Note: the PDK is modified. The flow below ran on IHP SG13G2 with a modified .lib file, in which the cells' delays, pin capacitances and power were randomly rescaled. The results are therefore not those of the original IHP SG13G2. The other PDK files (.lef, .gds, wire RC) are unchanged.

### src/rtl/riscv_state_pkg.sv
// Shared types for the cache-maintenance controller: FSM state encoding,
// the captured operation set, and the "next flagged operation" helper.
package riscv_state_pkg;

  typedef enum logic [2:0] {
    IDLE     = 3'd0,
    DC_CLEAN = 3'd1,
    DC_INV   = 3'd2,
    IC_INV   = 3'd3,
    RESTART  = 3'd4
  } cm_state_t;

  typedef struct packed {
    logic dc_clean;
    logic dc_inv;
    logic ic_inv;
  } cm_ops_t;

  // Operations always run in the order DC_CLEAN, DC_INV, IC_INV; any flagged
  // operation that lies after the current state is the next one to run.
  function automatic cm_state_t cm_next_op(cm_state_t cur, cm_ops_t ops);
    cm_next_op = RESTART;
    if (ops.ic_inv && (cur == IDLE || cur == DC_CLEAN || cur == DC_INV)) cm_next_op = IC_INV;
    if (ops.dc_inv && (cur == IDLE || cur == DC_CLEAN))                  cm_next_op = DC_INV;
    if (ops.dc_clean && (cur == IDLE))                                    cm_next_op = DC_CLEAN;
  endfunction

endpackage

### src/rtl/riscv_cm_timer.sv
// Wait-state watchdog: counts cycles spent in one wait state without an ack
// and flags expiry on the TIMEOUT_CYCLES-th such cycle.
module riscv_cm_timer #(
  parameter int unsigned TIMEOUT_CYCLES = 256
) (
  input  logic clk_i,
  input  logic rst_ni,
  input  logic wait_i,
  input  logic ack_i,
  output logic expired_o
);

  localparam int unsigned CW = (TIMEOUT_CYCLES > 2) ? $clog2(TIMEOUT_CYCLES) : 1;

  logic [CW-1:0] cnt_q;

  assign expired_o = wait_i && !ack_i && (cnt_q == CW'(TIMEOUT_CYCLES - 1));

  // Leaving a wait state (ack or expiry) zeroes the count, so the next wait
  // state starts from zero even when entered back-to-back.
  always_ff @(posedge clk_i or negedge rst_ni) begin
    if (!rst_ni) begin
      cnt_q <= '0;
    end else if (!wait_i || ack_i || expired_o) begin
      cnt_q <= '0;
    end else begin
      cnt_q <= cnt_q + 1'b1;
    end
  end

endmodule

### src/rtl/riscv_cm_ctrl.sv
// Cache-maintenance sequencer: stalls the pipeline, walks the requested cache
// operations in fixed order, then redirects fetch. Define RV_CM_TIMEOUT_EN to add the watchdog.
module riscv_cm_ctrl
  import riscv_state_pkg::*;
#(
  parameter int unsigned XLEN           = 32,
  parameter int unsigned TIMEOUT_CYCLES = 256
) (
  input  logic            clk_i,
  input  logic            rst_ni,
  input  logic            st_flush_i,
  input  logic            cm_dc_clean_i,
  input  logic            cm_dc_invalidate_i,
  input  logic            cm_ic_invalidate_i,
  input  logic [XLEN-1:0] bu_nxt_pc_i,
  output logic            dc_clean_req_o,
  input  logic            dc_clean_ack_i,
  output logic            dc_inv_req_o,
  input  logic            dc_inv_ack_i,
  output logic            ic_inv_req_o,
  input  logic            ic_inv_ack_i,
  output logic            cm_stall_o,
  output logic            cm_busy_o,
  output logic            cm_restart_o,
  output logic [XLEN-1:0] cm_restart_pc_o,
  output logic            cm_timeout_o
);

  if (TIMEOUT_CYCLES < 2) begin : g_bad_timeout
    $error("riscv_cm_ctrl: TIMEOUT_CYCLES must be at least 2");
  end

  cm_state_t       state_q, state_d;
  cm_ops_t         ops_q, ops_d;
  logic [XLEN-1:0] pc_q, pc_d;
  logic            abort_q, abort_d;
  logic            trigger, in_wait, ack, timeout;

  assign trigger = cm_dc_clean_i | cm_dc_invalidate_i | cm_ic_invalidate_i;
  assign in_wait = (state_q == DC_CLEAN) || (state_q == DC_INV) || (state_q == IC_INV);

  always_comb begin
    ack = 1'b0;
    unique case (state_q)
      DC_CLEAN: ack = dc_clean_ack_i;
      DC_INV:   ack = dc_inv_ack_i;
      IC_INV:   ack = ic_inv_ack_i;
      default:  ack = 1'b0;
    endcase
  end

`ifdef RV_CM_TIMEOUT_EN
  riscv_cm_timer #(
    .TIMEOUT_CYCLES(TIMEOUT_CYCLES)
  ) u_timer (
    .clk_i    (clk_i),
    .rst_ni   (rst_ni),
    .wait_i   (in_wait),
    .ack_i    (ack),
    .expired_o(timeout)
  );
`else
  assign timeout = 1'b0;
`endif

  // NOTE: every always_comb output gets a default before any branch; a path
  // that leaves one unassigned would infer a latch.
  always_comb begin
    state_d = state_q;
    ops_d   = ops_q;
    pc_d    = pc_q;
    abort_d = abort_q | ((state_q != IDLE) & st_flush_i);
    unique case (state_q)
      IDLE: begin
        if (trigger) begin
          ops_d   = '{dc_clean: cm_dc_clean_i, dc_inv: cm_dc_invalidate_i, ic_inv: cm_ic_invalidate_i};
          pc_d    = bu_nxt_pc_i;
          abort_d = st_flush_i;
          state_d = cm_next_op(IDLE, ops_d);
        end
      end
      DC_CLEAN, DC_INV, IC_INV: begin
        if (ack || timeout) state_d = cm_next_op(state_q, ops_q);
      end
      RESTART: state_d = IDLE;
      default: state_d = IDLE;
    endcase
  end

  // NOTE: sequential state uses non-blocking assignments only, with an
  // asynchronous active-low clear of every register.
  always_ff @(posedge clk_i or negedge rst_ni) begin
    if (!rst_ni) begin
      state_q <= IDLE;
      ops_q   <= '0;
      pc_q    <= '0;
      abort_q <= 1'b0;
    end else begin
      state_q <= state_d;
      ops_q   <= ops_d;
      pc_q    <= pc_d;
      abort_q <= abort_d;
    end
  end

  // Requests decode straight from state so a reset removes them at once.
  assign dc_clean_req_o  = (state_q == DC_CLEAN);
  assign dc_inv_req_o    = (state_q == DC_INV);
  assign ic_inv_req_o    = (state_q == IC_INV);
  assign cm_busy_o       = (state_q != IDLE);
  assign cm_stall_o      = cm_busy_o | trigger;
  assign cm_restart_o    = (state_q == RESTART) && !abort_q;
  assign cm_restart_pc_o = pc_q;
  assign cm_timeout_o    = timeout;

endmodule
### config.mk
export PLATFORM = ihp-sg13g2
export DESIGN_NAME = riscv_cm_ctrl
export DESIGN_NICKNAME = d
export VERILOG_FILES = /design/src/rtl/riscv_state_pkg.sv /design/src/rtl/riscv_cm_timer.sv /design/src/rtl/riscv_cm_ctrl.sv
export SDC_FILE = /design/constraint.sdc
export NUM_CORES = 1
export LEC_CHECK = 0
export BUFFER_PORTS_ARGS = -buffer_cell sg13g2_buf_2
export CAP_MARGIN = 20
export CORE_MARGIN = 24
export CORE_UTILIZATION = 35
export DETAILED_ROUTE_END_ITERATION = 8
export LIB_FILES = /design/modified/sg13g2_stdcell_typ_1p20V_25C.lib
export PLACE_DENSITY_LB_ADDON = 0.3
export SYNTH_ARGS = -nofsm -noshare
export SYNTH_HDL_FRONTEND = slang
export SYNTH_SLANG_ARGS = --single-unit
### constraint.sdc
create_clock -name clk_i -period 1.9 [get_ports clk_i]
set_clock_uncertainty 0.2 [all_clocks]
set_input_delay 0.19 -clock clk_i [delete_from_list [all_inputs] [get_ports clk_i]]
set_output_delay 0.19 -clock clk_i [all_outputs]
set_load 0.02 [all_outputs]
### ihp-sg13g2_excerpts/config.mk
# Some lines of ihp-sg13g2/config.mk
# A value set with ?= is a default, which the design's own settings replace.
export DONT_USE_CELLS += \
sg13g2_lgcp_1 \
sg13g2_sighold \
sg13g2_slgcp_1 \
sg13g2_dfrbp_2
export IO_PLACER_V ?= Metal2
export IO_PLACER_H ?= Metal3
export CORE_MARGIN ?= 17.5
export PLACE_DENSITY ?= 0.65
export MIN_ROUTING_LAYER    ?= Metal2
export MAX_ROUTING_LAYER    ?= Metal5
### ihp-sg13g2_excerpts/tech.lef
# Some lines of ihp-sg13g2/lef/sg13g2_tech.lef
LAYER Metal2
  TYPE ROUTING ;
  DIRECTION VERTICAL ;
  PITCH 0.48 ;
  WIDTH 0.20 ;
END Metal2
LAYER Metal3
  TYPE ROUTING ;
  DIRECTION HORIZONTAL ;
  PITCH 0.42 ;
  WIDTH 0.20 ;
END Metal3
LAYER Metal4
  TYPE ROUTING ;
  DIRECTION VERTICAL ;
  PITCH 0.48 ;
  WIDTH 0.20 ;
END Metal4
LAYER Metal5
  TYPE ROUTING ;
  DIRECTION HORIZONTAL ;
  PITCH 0.42 ;
  WIDTH 0.20 ;
END Metal5
# Some lines of ihp-sg13g2/lef/sg13g2_stdcell.lef
SITE CoreSite
  CLASS CORE ;
  SIZE 0.48 BY 3.78 ;
END CoreSite
### ihp-sg13g2_excerpts/setRC.tcl
# Some lines of ihp-sg13g2/setRC.tcl
# Resistance in kohm and capacitance in pF, per um of wire. Final timing uses extracted values instead.
set_layer_rc -layer Metal2 -resistance 2.53519E-03 -capacitance 1.69121E-04
set_layer_rc -layer Metal3 -resistance 1.54329E-03 -capacitance 1.82832E-04
set_layer_rc -layer Metal4 -resistance 6.31424E-04 -capacitance 1.66454E-04
set_layer_rc -layer Metal5 -resistance 6.84051E-04 -capacitance 8.57431E-05
set_wire_rc -signal -resistance 2.07259E-03 -capacitance 1.73072E-04
set_wire_rc -clock -resistance 2.48603E-03 -capacitance 1.44812E-04
### ihp-sg13g2_excerpts/modified/cells.lib
/* Modified .lib (not the original IHP SG13G2 values) */
/* An excerpt, not the whole library; the values are the modified ones that the flow read. It holds,
   for a selection of cell families, the type with the most instances after synthesis of run 1. It
   also covers part of the worst setup path after synthesis of run 1. Some of that path's arcs have
   their delay table, with only the index points near the path's slews and loads. Where several
   tables fit an arc's edges, the slowest sets its delay; tables that set no delay on this path are
   left out. Further tables are examples, with their first few index points only. Everything else is
   left out. */
/* /design/modified/sg13g2_stdcell_typ_1p20V_25C.lib (modified) */
library (sg13g2_stdcell_typ_1p20V_25C) {
  delay_model : table_lookup;
  capacitive_load_unit (1,pf);
  leakage_power_unit : "1pW";
  time_unit : "1ns";
  voltage_unit : "1V";
  input_threshold_pct_fall : 50;
  input_threshold_pct_rise : 50;
  nom_voltage : 1.2;
  output_threshold_pct_fall : 50;
  output_threshold_pct_rise : 50;
  slew_lower_threshold_pct_fall : 20;
  slew_lower_threshold_pct_rise : 20;
  slew_upper_threshold_pct_fall : 80;
  slew_upper_threshold_pct_rise : 80;
  power_lut_template (POWER_7x7ds1) {
    variable_1 : input_transition_time;
    variable_2 : total_output_net_capacitance;
  }
  lu_table_template (TIMING_DELAY_7x7ds1) {
    variable_1 : input_net_transition;
    variable_2 : total_output_net_capacitance;
  }
  power_lut_template (passive_POWER_7x1ds1) {
    variable_1 : input_transition_time;
  }
  cell (sg13g2_a21oi_1) {
    area : 9.072;
    cell_leakage_power : 66.3967;
    pin (Y) {
      direction : "output";
      function : "!((A1*A2)+B1)";
      max_capacitance : 0.3;
      timing () {
        related_pin : "A1";
        timing_sense : negative_unate;
        timing_type : combinational;
        cell_rise (TIMING_DELAY_7x7ds1) {
          index_1 ("0.0186, 0.0966, 0.174");
          index_2 ("0.001, 0.0234, 0.039");
          values ( \
            "0.0347135, 0.13224, 0.198865", \
            "0.0537594, 0.15626, 0.223198", \
            "0.0641851, 0.176454, 0.244244" \
          );
        }
      }
    }
    pin (A1) {
      direction : "input";
      capacitance : 0.00259197;
      rise_capacitance : 0.00256789;
      fall_capacitance : 0.00261605;
    }
    pin (A2) {
      direction : "input";
      capacitance : 0.00262256;
      rise_capacitance : 0.00266241;
      fall_capacitance : 0.00258272;
    }
    pin (B1) {
      direction : "input";
      capacitance : 0.00247533;
      rise_capacitance : 0.00253597;
      fall_capacitance : 0.0024147;
    }
  }
  cell (sg13g2_and2_1) {
    area : 9.072;
    cell_leakage_power : 71.5572;
    pin (X) {
      direction : "output";
      function : "(A*B)";
      max_capacitance : 0.3;
      timing () {
        related_pin : "A";
        timing_sense : positive_unate;
        timing_type : combinational;
        cell_rise (TIMING_DELAY_7x7ds1) {
          index_1 ("0.0186, 0.0966, 0.174");
          index_2 ("0.001, 0.0234, 0.039");
          values ( \
            "0.0749162, 0.152643, 0.202027", \
            "0.111291, 0.190117, 0.239415", \
            "0.13516, 0.21492, 0.264474" \
          );
        }
      }
    }
    pin (A) {
      direction : "input";
      capacitance : 0.00261884;
      rise_capacitance : 0.0026207;
      fall_capacitance : 0.00261696;
    }
    pin (B) {
      direction : "input";
      capacitance : 0.0026122;
      rise_capacitance : 0.00266718;
      fall_capacitance : 0.00255722;
    }
  }
  cell (sg13g2_buf_8) {
    area : 23.5872;
    cell_leakage_power : 574.933;
    pin (X) {
      direction : "output";
      function : "A";
      max_capacitance : 2.4;
      timing () {
        related_pin : "A";
        timing_sense : positive_unate;
        timing_type : combinational;
        cell_rise (TIMING_DELAY_7x7ds1) {
          index_1 ("0.174, 0.3294");
          index_2 ("0.001, 0.1872, 0.312");
          values ( \
            "0.0745139, 0.122381, 0.149864", \
            "0.0969217, 0.147601, 0.174862" \
          );
        }
      }
      internal_power () {
        related_pin : "A";
        rise_power (POWER_7x7ds1) {
          index_1 ("0.0186, 0.0966");
          index_2 ("0.001, 0.1872");
          values ( \
            "0.0339535, 0.0378367", \
            "0.0332847, 0.0359717" \
          );
        }
      }
    }
    pin (A) {
      direction : "input";
      capacitance : 0.00796618;
      rise_capacitance : 0.00809923;
      fall_capacitance : 0.00783313;
    }
  }
  cell (sg13g2_dfrbpq_1) {
    area : 48.9888;
    cell_leakage_power : 234.837;
    pin (Q) {
      direction : "output";
      function : "IQ";
      max_capacitance : 0.3;
      timing () {
        related_pin : "CLK";
        timing_sense : non_unate;
        timing_type : rising_edge;
        cell_fall (TIMING_DELAY_7x7ds1) {
          index_1 ("0.0186, 0.0966");
          index_2 ("0.0234, 0.039");
          values ( \
            "0.144291, 0.168174", \
            "0.170329, 0.194306" \
          );
        }
      }
    }
    pin (CLK) {
      direction : "input";
      capacitance : 0.00202187;
      rise_capacitance : 0.00216763;
      fall_capacitance : 0.00185181;
      internal_power () {
        rise_power (passive_POWER_7x1ds1) {
          index_1 ("0.0186, 0.0966");
          values ( \
            "0.0102735, 0.00991427" \
          );
        }
      }
    }
    pin (D) {
      direction : "input";
      capacitance : 0.00103632;
      rise_capacitance : 0.00102896;
      fall_capacitance : 0.0010437;
    }
    pin (RESET_B) {
      direction : "input";
      capacitance : 0.00371326;
      rise_capacitance : 0.00372051;
      fall_capacitance : 0.00370722;
    }
    ff (IQ,IQN) {
      clear : "RESET_B'";
      clocked_on : "CLK";
      next_state : "D";
    }
  }
  cell (sg13g2_inv_1) {
    area : 5.4432;
    cell_leakage_power : 24.5712;
    pin (Y) {
      direction : "output";
      function : "!(A)";
      max_capacitance : 0.3;
    }
    pin (A) {
      direction : "input";
      capacitance : 0.00235131;
      rise_capacitance : 0.00239374;
      fall_capacitance : 0.00230888;
    }
  }
  cell (sg13g2_inv_2) {
    area : 7.2576;
    pin (Y) {
      direction : "output";
      function : "!(A)";
      max_capacitance : 0.6;
      timing () {
        related_pin : "A";
        timing_sense : negative_unate;
        timing_type : combinational;
        cell_fall (TIMING_DELAY_7x7ds1) {
          index_1 ("0.0966, 0.174");
          index_2 ("0.001, 0.0468");
          values ( \
            "0.028401, 0.0973167", \
            "0.0356586, 0.125488" \
          );
        }
      }
    }
    pin (A) {
      direction : "input";
      capacitance : 0.0046534;
      rise_capacitance : 0.00473665;
      fall_capacitance : 0.00457015;
    }
  }
  cell (sg13g2_mux2_1) {
    area : 18.144;
    cell_leakage_power : 123.169;
    pin (X) {
      direction : "output";
      function : "(!S*A0)+(S*A1)";
      max_capacitance : 0.3;
      timing () {
        related_pin : "S";
        timing_sense : negative_unate;
        timing_type : combinational;
        when : "(A0 * !A1)";
        cell_fall (TIMING_DELAY_7x7ds1) {
          index_1 ("0.0186, 0.0966");
          index_2 ("0.001, 0.0234, 0.039");
          values ( \
            "0.0873224, 0.128951, 0.151711", \
            "0.108355, 0.149938, 0.172775" \
          );
        }
      }
      internal_power () {
        related_pin : "S";
        rise_power (POWER_7x7ds1) {
          index_1 ("0.0186, 0.0966, 0.174");
          index_2 ("0.001, 0.0234");
          values ( \
            "0.011709, 0.0122", \
            "0.0115912, 0.0120573", \
            "0.011551, 0.0119257" \
          );
        }
      }
    }
    pin (A0) {
      direction : "input";
      capacitance : 0.00211322;
      rise_capacitance : 0.00214549;
      fall_capacitance : 0.00208094;
    }
    pin (A1) {
      direction : "input";
      capacitance : 0.0021923;
      rise_capacitance : 0.00222444;
      fall_capacitance : 0.00216016;
    }
    pin (S) {
      direction : "input";
      capacitance : 0.00383824;
      rise_capacitance : 0.00387341;
      fall_capacitance : 0.00380306;
    }
  }
  cell (sg13g2_nand2_1) {
    area : 7.2576;
    cell_leakage_power : 56.0595;
    pin (Y) {
      direction : "output";
      function : "!(A*B)";
      max_capacitance : 0.3;
      timing () {
        related_pin : "A";
        timing_sense : negative_unate;
        timing_type : combinational;
        cell_rise (TIMING_DELAY_7x7ds1) {
          index_1 ("0.0186, 0.0966, 0.174");
          index_2 ("0.001, 0.0234");
          values ( \
            "0.0143123, 0.054722", \
            "0.0275345, 0.0815932", \
            "0.034133, 0.102884" \
          );
        }
      }
    }
    pin (A) {
      direction : "input";
      capacitance : 0.00291479;
      rise_capacitance : 0.00295692;
      fall_capacitance : 0.00287266;
    }
    pin (B) {
      direction : "input";
      capacitance : 0.0030079;
      rise_capacitance : 0.00312699;
      fall_capacitance : 0.0028888;
    }
  }
  cell (sg13g2_nor2_1) {
    area : 7.2576;
    cell_leakage_power : 38.1448;
    pin (Y) {
      direction : "output";
      function : "!(A+B)";
      max_capacitance : 0.3;
    }
    pin (A) {
      direction : "input";
      capacitance : 0.00301027;
      rise_capacitance : 0.00298206;
      fall_capacitance : 0.00303849;
    }
    pin (B) {
      direction : "input";
      capacitance : 0.00288987;
      rise_capacitance : 0.00296284;
      fall_capacitance : 0.00281689;
    }
  }
  cell (sg13g2_nor2_2) {
    area : 10.8864;
    pin (Y) {
      direction : "output";
      function : "!(A+B)";
      max_capacitance : 0.3;
      timing () {
        related_pin : "A";
        timing_sense : negative_unate;
        timing_type : combinational;
        cell_rise (TIMING_DELAY_7x7ds1) {
          index_1 ("0.0186, 0.0966");
          index_2 ("0.039, 0.0648");
          values ( \
            "0.156107, 0.233028", \
            "0.188543, 0.2659" \
          );
        }
      }
    }
    pin (A) {
      direction : "input";
      capacitance : 0.00574529;
      rise_capacitance : 0.00570002;
      fall_capacitance : 0.00579055;
    }
    pin (B) {
      direction : "input";
      capacitance : 0.00554828;
      rise_capacitance : 0.00569361;
      fall_capacitance : 0.00540293;
    }
  }
  cell (sg13g2_o21ai_1) {
    area : 9.072;
    cell_leakage_power : 102.578;
    pin (Y) {
      direction : "output";
      function : "!((A1+A2)*B1)";
      max_capacitance : 0.3;
      timing () {
        related_pin : "A1";
        timing_sense : negative_unate;
        timing_type : combinational;
        cell_rise (TIMING_DELAY_7x7ds1) {
          index_1 ("0.0186, 0.0966, 0.174");
          index_2 ("0.001, 0.0234");
          values ( \
            "0.0655047, 0.219154", \
            "0.0934413, 0.250911", \
            "0.111606, 0.27809" \
          );
        }
      }
    }
    pin (A1) {
      direction : "input";
      capacitance : 0.00306811;
      rise_capacitance : 0.0031524;
      fall_capacitance : 0.00298382;
    }
    pin (A2) {
      direction : "input";
      capacitance : 0.00303995;
      rise_capacitance : 0.00321006;
      fall_capacitance : 0.00286983;
    }
    pin (B1) {
      direction : "input";
      capacitance : 0.00292076;
      rise_capacitance : 0.00300265;
      fall_capacitance : 0.00283887;
    }
  }
  cell (sg13g2_or2_1) {
    area : 9.072;
    cell_leakage_power : 50.5538;
    pin (X) {
      direction : "output";
      function : "(A+B)";
      max_capacitance : 0.3;
      timing () {
        related_pin : "A";
        timing_sense : positive_unate;
        timing_type : combinational;
        cell_rise (TIMING_DELAY_7x7ds1) {
          index_1 ("0.0186, 0.0966");
          index_2 ("0.001, 0.0234, 0.039");
          values ( \
            "0.043966, 0.095426, 0.129304", \
            "0.0729537, 0.124822, 0.158741" \
          );
        }
      }
    }
    pin (A) {
      direction : "input";
      capacitance : 0.00182687;
      rise_capacitance : 0.00181988;
      fall_capacitance : 0.00183386;
    }
    pin (B) {
      direction : "input";
      capacitance : 0.00169987;
      rise_capacitance : 0.00173823;
      fall_capacitance : 0.0016615;
    }
  }
  cell (sg13g2_tielo) {
    area : 7.2576;
    cell_leakage_power : 24.8746;
    pin (L_LO) {
      direction : "output";
      function : "0";
    }
  }
}
Results with the modified .lib:
==> Word-level counts from Yosys, hierarchy flattened <==
Cells that the tools add are included.
{ "totals": {"register_bits": 39, "latch_bits": 0, "ramBits": 0, "mem_bits_ro": 0, "input_bits": 41, "output_inout_bits": 39, "wordCells": 41, "memories": 0} }
{ "classes": {"add_sub_neg": 0, "mul": 0, "div_mod_pow": 0, "magnitude_cmp": 0, "eq_ne": 6, "n_shift": 0, "mux": 12, "bitwise": 5, "reduce_logical": 12} }
{ "ops": {"columns": ["op", "n"], "rows": [
  ["two-way mux 3 bit", 8],
  ["equality test 3 x 2 -> 1 bit (second input constant)", 2],
  ["case mux 3 bit (2 select lines)", 1],
  ["logical AND 1 bit", 4],
  ["inequality test 2 bit (second input constant)", 2],
  ["OR 1 bit", 4],
  ["AND reduction 2 bit", 2],
  ["equality test 3 x 1 -> 1 bit (second input constant)", 1],
  ["equality test 3 bit (second input constant)", 1],
  ["logical NOT 3 bit", 1],
  ["case mux 1 bit (3 select lines)", 1],
  ["nonzero test 3 bit", 1],
  ["OR reduction 3 bit", 1],
  ["logical OR 1 bit", 2],
  ["two-way mux 1 bit", 2],
  ["AND 1 bit", 1],
  ["logical NOT 1 bit", 1]
]} }

==> Logic depth before layout (Yosys ltp) <==
Gate-level depths: netlist of run 1.
{ "depth": {"word_depth": 9, "mapped_depth": 5, "mapped_depth_nobuf": 4} }

==> Worst setup path after synthesis of run 1 <==
OpenSTA, ideal clock, no wires.
{ "synth_timing": {"path_type": "flip-flop to flip-flop", "start": "register state_q[1]", "end": "register pc_q[10] (netlist: cm_restart_pc_o[10])", "setup_ns": 0.081, "t_arrival_ns": 0.714, "required_ns": 1.619, "setup_slack_ns": 0.905, "path_stages_with_launch": 6, "n_path_buf": 1, "period_less_slack_ns": 0.995, "path_cell_list": "dfrbpq_1 > nor3_2 > inv_2 > nor2_2 > buf_8 > mux2_1"} }
{ "synth_via": {"elab_chain_cells": 2} }
{ "synth_rtl": {"columns": ["item", "line", "rtl"], "rows": [
  ["from (decl)", "riscv_cm_ctrl.sv:33", "cm_state_t state_q, state_d;"],
  ["from (signal assigned)", "riscv_cm_ctrl.sv:99", "state_q <= state_d;"],
  ["logical NOT 3 bit", "riscv_cm_ctrl.sv:73", "unique case (state_q)"],
  ["AND reduction 2 bit (no source line)", null, null],
  ["to (signal assigned)", "riscv_cm_ctrl.sv:101", "pc_q <= pc_d;"],
  ["to (decl)", "riscv_cm_ctrl.sv:35", "logic [XLEN-1:0] pc_q, pc_d;"]
]} }
No other way between the ends.
A chain may end at the register's enable or synchronous reset.

==> Final worst setup path of run 1 <==
{ "layout_timing": {"start": "input cm_ic_invalidate_i", "end": "register pc_q[2] (netlist: cm_restart_pc_o[2])"} }
{ "layout_via": {"elab_chain_cells": 2} }
{ "layout_rtl": {"columns": ["item", "line", "rtl"], "rows": [
  ["from (decl)", "riscv_cm_ctrl.sv:14", "input logic cm_ic_invalidate_i,"],
  ["OR 1 bit", "riscv_cm_ctrl.sv:39", "assign trigger = cm_dc_clean_i | cm_dc_invalidate_i | cm_ic_invalidate_i;"],
  ["AND reduction 2 bit (no source line)", null, null]
]} }
No other way between the ends.

==> Cells and area after synthesis of run 1, for the excerpt's cell types <==
{ "synth_cell_usage": {"columns": ["cell", "n", "total_area_um2"], "rows": [
  ["dfrbpq_1", 38, 1861.6],
  ["mux2_1", 30, 544.3],
  ["nand2_1", 6, 43.5],
  ["nor2_1", 5, 36.3],
  ["inv_1", 5, 27.2],
  ["o21ai_1", 4, 36.3],
  ["buf_8", 3, 70.8],
  ["a21oi_1", 3, 27.2],
  ["nor2_2", 1, 10.9],
  ["and2_1", 1, 9.1],
  ["or2_1", 1, 9.1],
  ["inv_2", 1, 7.3],
  ["tielo", 1, 7.3],
  ["types not in the excerpt (10)", 20, 248.5],
  ["all cells", 119, 2939.3]
]} }

==> Worst setup path after synthesis of run 1, arc by arc <==
OpenSTA, ideal clock, no wires.
{ "synth_path_start": {"path_type": "flip-flop to flip-flop", "launch_clk_at_ns": 0.0000} }
{ "synth_arcs": {"columns": ["cell", "arc", "edges", "input_slew_ns", "output_load_pF", "cell_delay_ns", "out_arrival_ns"], "rows": [
  ["dfrbpq_1", "CLK -> Q", "rise -> fall", 0.0000, 0.0247, 0.1400, 0.1400],
  ["nor3_2", "B -> Y", "fall -> rise", 0.0569, 0.0138, 0.1387, 0.2788],
  ["inv_2", "A -> Y", "rise -> fall", 0.1280, 0.0258, 0.0732, 0.3520],
  ["nor2_2", "A -> Y", "fall -> rise", 0.0530, 0.0436, 0.1843, 0.5363],
  ["buf_8", "A -> X", "rise -> rise", 0.2012, 0.0387, 0.0882, 0.6245],
  ["mux2_1", "S -> X", "rise -> fall", 0.0255, 0.0010, 0.0893, 0.7138]
]} }
{ "synth_path_end": {"t_arrival_ns": 0.7138, "required_ns": 1.6190, "setup_slack_ns": 0.9052} }

Results with the modified .lib:
==> run metrics, run 1 <==
status=complete, no violations; final WL=7420 um; # resized after CTS=0; Avg Cell Area, Syn=24.7 um2; grt ovf=0; Slew @ Worst Pin=roughly 180 ps; post-synthesis sequential element count=38; synthesized netlist cell count=119; hold_ws=between 2 and 3 ps; Yosys cell types=23; die footprint=around 20000 um2; final setup vio count=0; top cells by count, synth=38 x dfrbpq_1, 30 x mux2_1, 6 x nand2_1; I/O Buffers=78; GP Congestion=0.559; area growth from synthesis to layout=48.8%; CP arrival=1090 ps; max_cap viols=0; Leak=between 0.1 and 0.15 uW; CP max stage cell=dlygate4sd3_1; Rel. slew slack=92.9%; Clock Tree Root=buf_4; Synth top area share=63.3%; initial antenna violation count=0; Top Ports=80; Highest Clock Rate=803 MHz; crit path cell chain=dlygate4sd3_1 > buf_2 > nor3_1 > nor2_2 > buf_1 > buf_1 > mux2_2; pins over their fanout limit=0; routed length per instance=29.7 um; sequential area share after synthesis=63.3%; Longest Clk Path Bufs=2; Final Max Tran Viols=0; Worst Hold Class=reg -> reg; period utilisation layout=approximately 66%; area leader, netlist=dfrbpq_1; Core ar.=7930 um2; Hold Vio Cnt, Final=0; CTS tree=done; PwrDens=762 nW/um2; nature of the critical path startpoint=input port; Final TNS setup=0 ps; Post-Syn Area=2940 um2; Worst-path clk slew=20 ps; most frequent cell after synthesis=dfrbpq_1; Clock Latency Late Sink=130 ps; vias per cell=between 5 and 6; post-route insts no fill=250; largest net degree at the start of global routing=9; H-tree levels=3; Die Y=between 100 and 150 um; WP data required=1750 ps; dominant synthesized flop cell=dfrbpq_1; DRT iter0 DRCs=35; # DRC=0; Synth Warn #=1; Final ANT Viol Nets=0; syn_nets=160; ranking of synthesized cells by area=dfrbpq_1 63%, mux2_1 19%, mux2_2 3.4%; min Tclk post-route=1240 ps; vias in the first global route=1480; number of detailed-route iterations in the first pass=4; Initial Utilization=37.1%; total CTS buffers=9; Post-Layout Inst Area=~4400 um2; clock sink count=38; Tot Pwr=3330 uW; global-route wire length before repair=10800 um; nets=291; Critical Path Max Stage Delay=230 ps; CP Capture Type=flop; peak supply drop=7480 uV; Placed Cells=203; total number of vias=1336; Antenna Cells=0; Die Width=140 um; Post-DP Area=3640 um2; RSZ-0062 raised after global routing=no; GRT Total Usage=5.27%; critical path peak fanout=8; Final HPWL DP=5440 um; row cnt=23; kind of critical path=in -> reg; share of cells above drive strength 1=38.0%; CP most frequent cell=buf_1; # Taps=0
cell usage in the layout (no fill, tap or decap):
cell / n
buf_2: 78
dfrbpq_1: 38
dlygate4sd3_1: 36
mux2_1: 30
buf_1: 13
buf_4: 9
nand2_1: 6
nor2_1: 5
inv_1: 5
mux2_2: 5
o21ai_1: 4
nor2b_1: 4
a21oi_1: 3
nand2b_1: 2
nor3_1: 2
nor3_2: 1
inv_2: 1
and2_1: 1
nor4_1: 1
nor2_2: 1
or2_1: 1
nand3_1: 1
a22oi_1: 1
a221oi_1: 1
tielo: 1
critical path: cells and delay by family:
| family | cells | cell delay (ps) |
|---|---|---|
| multiplexers | 1 | 100 |
| AND/OR/NAND/NOR | 2 | 310 |
| buffers and inverters | 4 | 500 |
routing by layer:
metal,global-route usage [%],routed length [um]
Metal3,8.19,3300
Metal2,13.5,4090
Metal5,0,0
Metal4,0,35
final timing paths:
path / startpoint / depth (start not counted) / to / slack (ps)
min reg2reg: cm_restart_pc_o[30] / 1 / cm_restart_pc_o[30] / 3
max: cm_ic_invalidate_i / 7 / cm_restart_pc_o[2] / 660
min in group asynchronous: rst_ni / 2 / abort_q / 220
max reg2reg: state_q[1] / 6 / cm_restart_pc_o[2] / 710
max in group asynchronous: rst_ni / 5 / cm_restart_pc_o[5] / 920
min: cm_restart_pc_o[30] / 1 / cm_restart_pc_o[30] / 3
final cells by class:
class | count | area (um2)
Clock buffer | 11 | 145
Fill cell | 414 | 3550
Inverter | 6 | 34.5
Multi-Input combinational cell | 69 | 951
Sequential cell | 38 | 1860
Tie cell | 1 | 7.26
Timing Repair Buffer | 125 | 1380
timing repair:
action,4_1_cts,5_1_grt
setup buffers,0,0
hold buffers,36,0
endpoints found under the hold margin,39,0
registers in the layout, summed over array words and instances (netlist names):
| name | flops |
|---|---|
| cm_restart_pc_o | 32 |
| ops_q | 2 |
| abort_q | 1 |
| state_q | 3 |
power breakdown:
group / switching, uW / internal [uW]
registers: 134 / 1530
clock network: 153 / 171
logic: 582 / 765
total: 869 / 2460
cells by family after synthesis:
logic type | after synthesis | share of synthesized area, %
flops | 38 | 63.3
mux | 35 | 21.9
simple gates | 25 | 7.41
buf+inv | 11 | 4.07
compound gates | 9 | 3.02
other cells | 1 | 0.247
metrics by stage:
stage | setup WS [ps] | utilization (%)
after detailed placement | 705 | 45.9
after CTS | 657 | 55.2
after global placement | 728 | 45.9
final | 655 | 55.2
after floorplan | 905 | -
after global routing | 595 | 55.2
Power figures use the tool's default switching activity.
==> inputs of run 2 (changes only) <==
==> constraint.sdc (replaced) <==
create_clock -name clk_i -period 1.2 [get_ports clk_i]
set_clock_uncertainty 0.2 [all_clocks]
set_input_delay 0.12 -clock clk_i [delete_from_list [all_inputs] [get_ports clk_i]]
set_output_delay 0.12 -clock clk_i [all_outputs]
set_load 0.02 [all_outputs]
Results with the modified .lib:
==> run metrics, run 2 (synthesis gave the netlist of run 1 again) <==
Metal2 Routed Length=4000 um; GRT Total Usage=5.38%; vias per cell=5.16; max_cap viols=0; pins over their fanout limit=0; nets=296; Leak=0.126 uW; Net Sw Power=1380 uW; row cnt=23; Clock Latency Late Sink=130 ps; final WL=approximately 7400 um; CP arrival=930 ps; Final TNS setup=0 ps; hold_ws=approximately 3.1 ps; number of detailed-route iterations in the first pass=4; clock sink count=38; die footprint=19500 um2; Highest Clock Rate=925 MHz; peak supply drop=roughly 8400 uV; Worst Hold Class=reg -> reg; CTS tree=done; Worst-path clk slew=20 ps; RSZ-0062 raised after global routing=no; clock share of power=9.6%; total CTS buffers=9; Final Util=between 50 and 60%; Int Power=approximately 3900 uW; initial antenna violation count=0; Hold Vio Cnt, Final=0; nature of the critical path startpoint=input port; Initial Utilization=37.1%; period utilisation layout=90.1%; GP Congestion=between 0.5 and 0.6; Die Y=140 um; status=complete, no violations; total number of vias=1315; final setup vio count=0; Rel. slew slack=about 93%; Sw Ratio=25.9%; largest net degree at the start of global routing=9; Top Ports=80; most frequent cells in the layout=79 x buf_2, 38 x dfrbpq_1, 38 x dlygate4sd3_1; Post-Layout Inst Area=~4400 um2; Final ANT Viol Nets=0; postcts setup bufs=0; DRT iter0 DRCs=83; Slew @ Worst Pin=approximately 170 ps; Gate power share=40.9%; sequential share of power=49.6%; Longest Clk Path Bufs=2; # resized after CTS=0; Final Max Tran Viols=0; WP data required=approximately 1100 ps; Metal4 routed WL=~47 um; WL Metal3=3380 um; Core ar.=7930 um2; Final HPWL DP=5470 um; share of cells above drive strength 1=37.6%; critical path peak fanout=8; Antenna Cells=0; kind of critical path=in -> reg; global-route wire length before repair=11100 um; Clock Tree Root=buf_4; PwrDens=1200 nW/um2; Die Width=140 um; # DRC=0; max FFs per register=32; Post-DP Area=3670 um2; # Taps=0; commonest non-fill, non-tap cell in the layout=buf_2; CTS Hold Bufs=38; min Tclk post-route=1080 ps; CP Capture Type=flop; grt ovf=0; top layer in use=Metal4; area growth from synthesis to layout=50.7%; H-tree levels=3; I/O Buffers=78; vias in the first global route=between 1.5k and 2k; routed length per instance=around 29 um
[run 2: routing by layer]
layer	up-vias	track usage [%]
Metal3	8	8.73
Metal4	0	0
Metal5	-	0
Metal2	599	13.3
Metal1	708	-
[run 2: critical path: stages]
cell           delay, ps
dlygate4sd3_1        230
buf_2                 50
nor3_1               170
nor2_2               140
buf_1                120
mux2_1               100
[run 2: final timing paths]
path | depth (start not counted) | slack, ps | to | start
worst max-delay path | 6 | 120 | cm_restart_pc_o[6] | cm_ic_invalidate_i
worst min-delay path | 1 | 3 | cm_restart_pc_o[30] | cm_restart_pc_o[30]
max in group asynchronous | 4 | 380 | cm_restart_pc_o[5] | rst_ni
worst min register to register | 1 | 3 | cm_restart_pc_o[30] | cm_restart_pc_o[30]
worst max register to register | 5 | 140 | cm_restart_pc_o[6] | state_q[1]
min in group asynchronous | 2 | 140 | abort_q | rst_ni
[run 2: cell type report]
cell class	instances	area (um2)
timing repair buffer	130	1430
tie	1	7.26
multi-input combinational	69	951
inverter	6	34.5
clock buffer	11	145
sequential	38	1860
fill	421	3500
[run 2: stage by stage]
stage	std cells	total power, uW	worst slack [ps]
after floorplan	119	4090	205
after global placement	206	4720	192
after detailed placement	206	4730	135
after CTS	255	5360	114
after global routing	255	5640	55.6
final	255	5320	119
[run 2: power groups by stage]
stage	registers [uW]	logic [uW]	clock network [uW]
4_1_cts	2640	2200	524
2_1_floorplan	2900	1190	0
3_5_place_dp	2640	2090	0
5_1_grt	2690	2360	585
3_3_place_gp	2640	2080	0
6_report	2640	2180	509
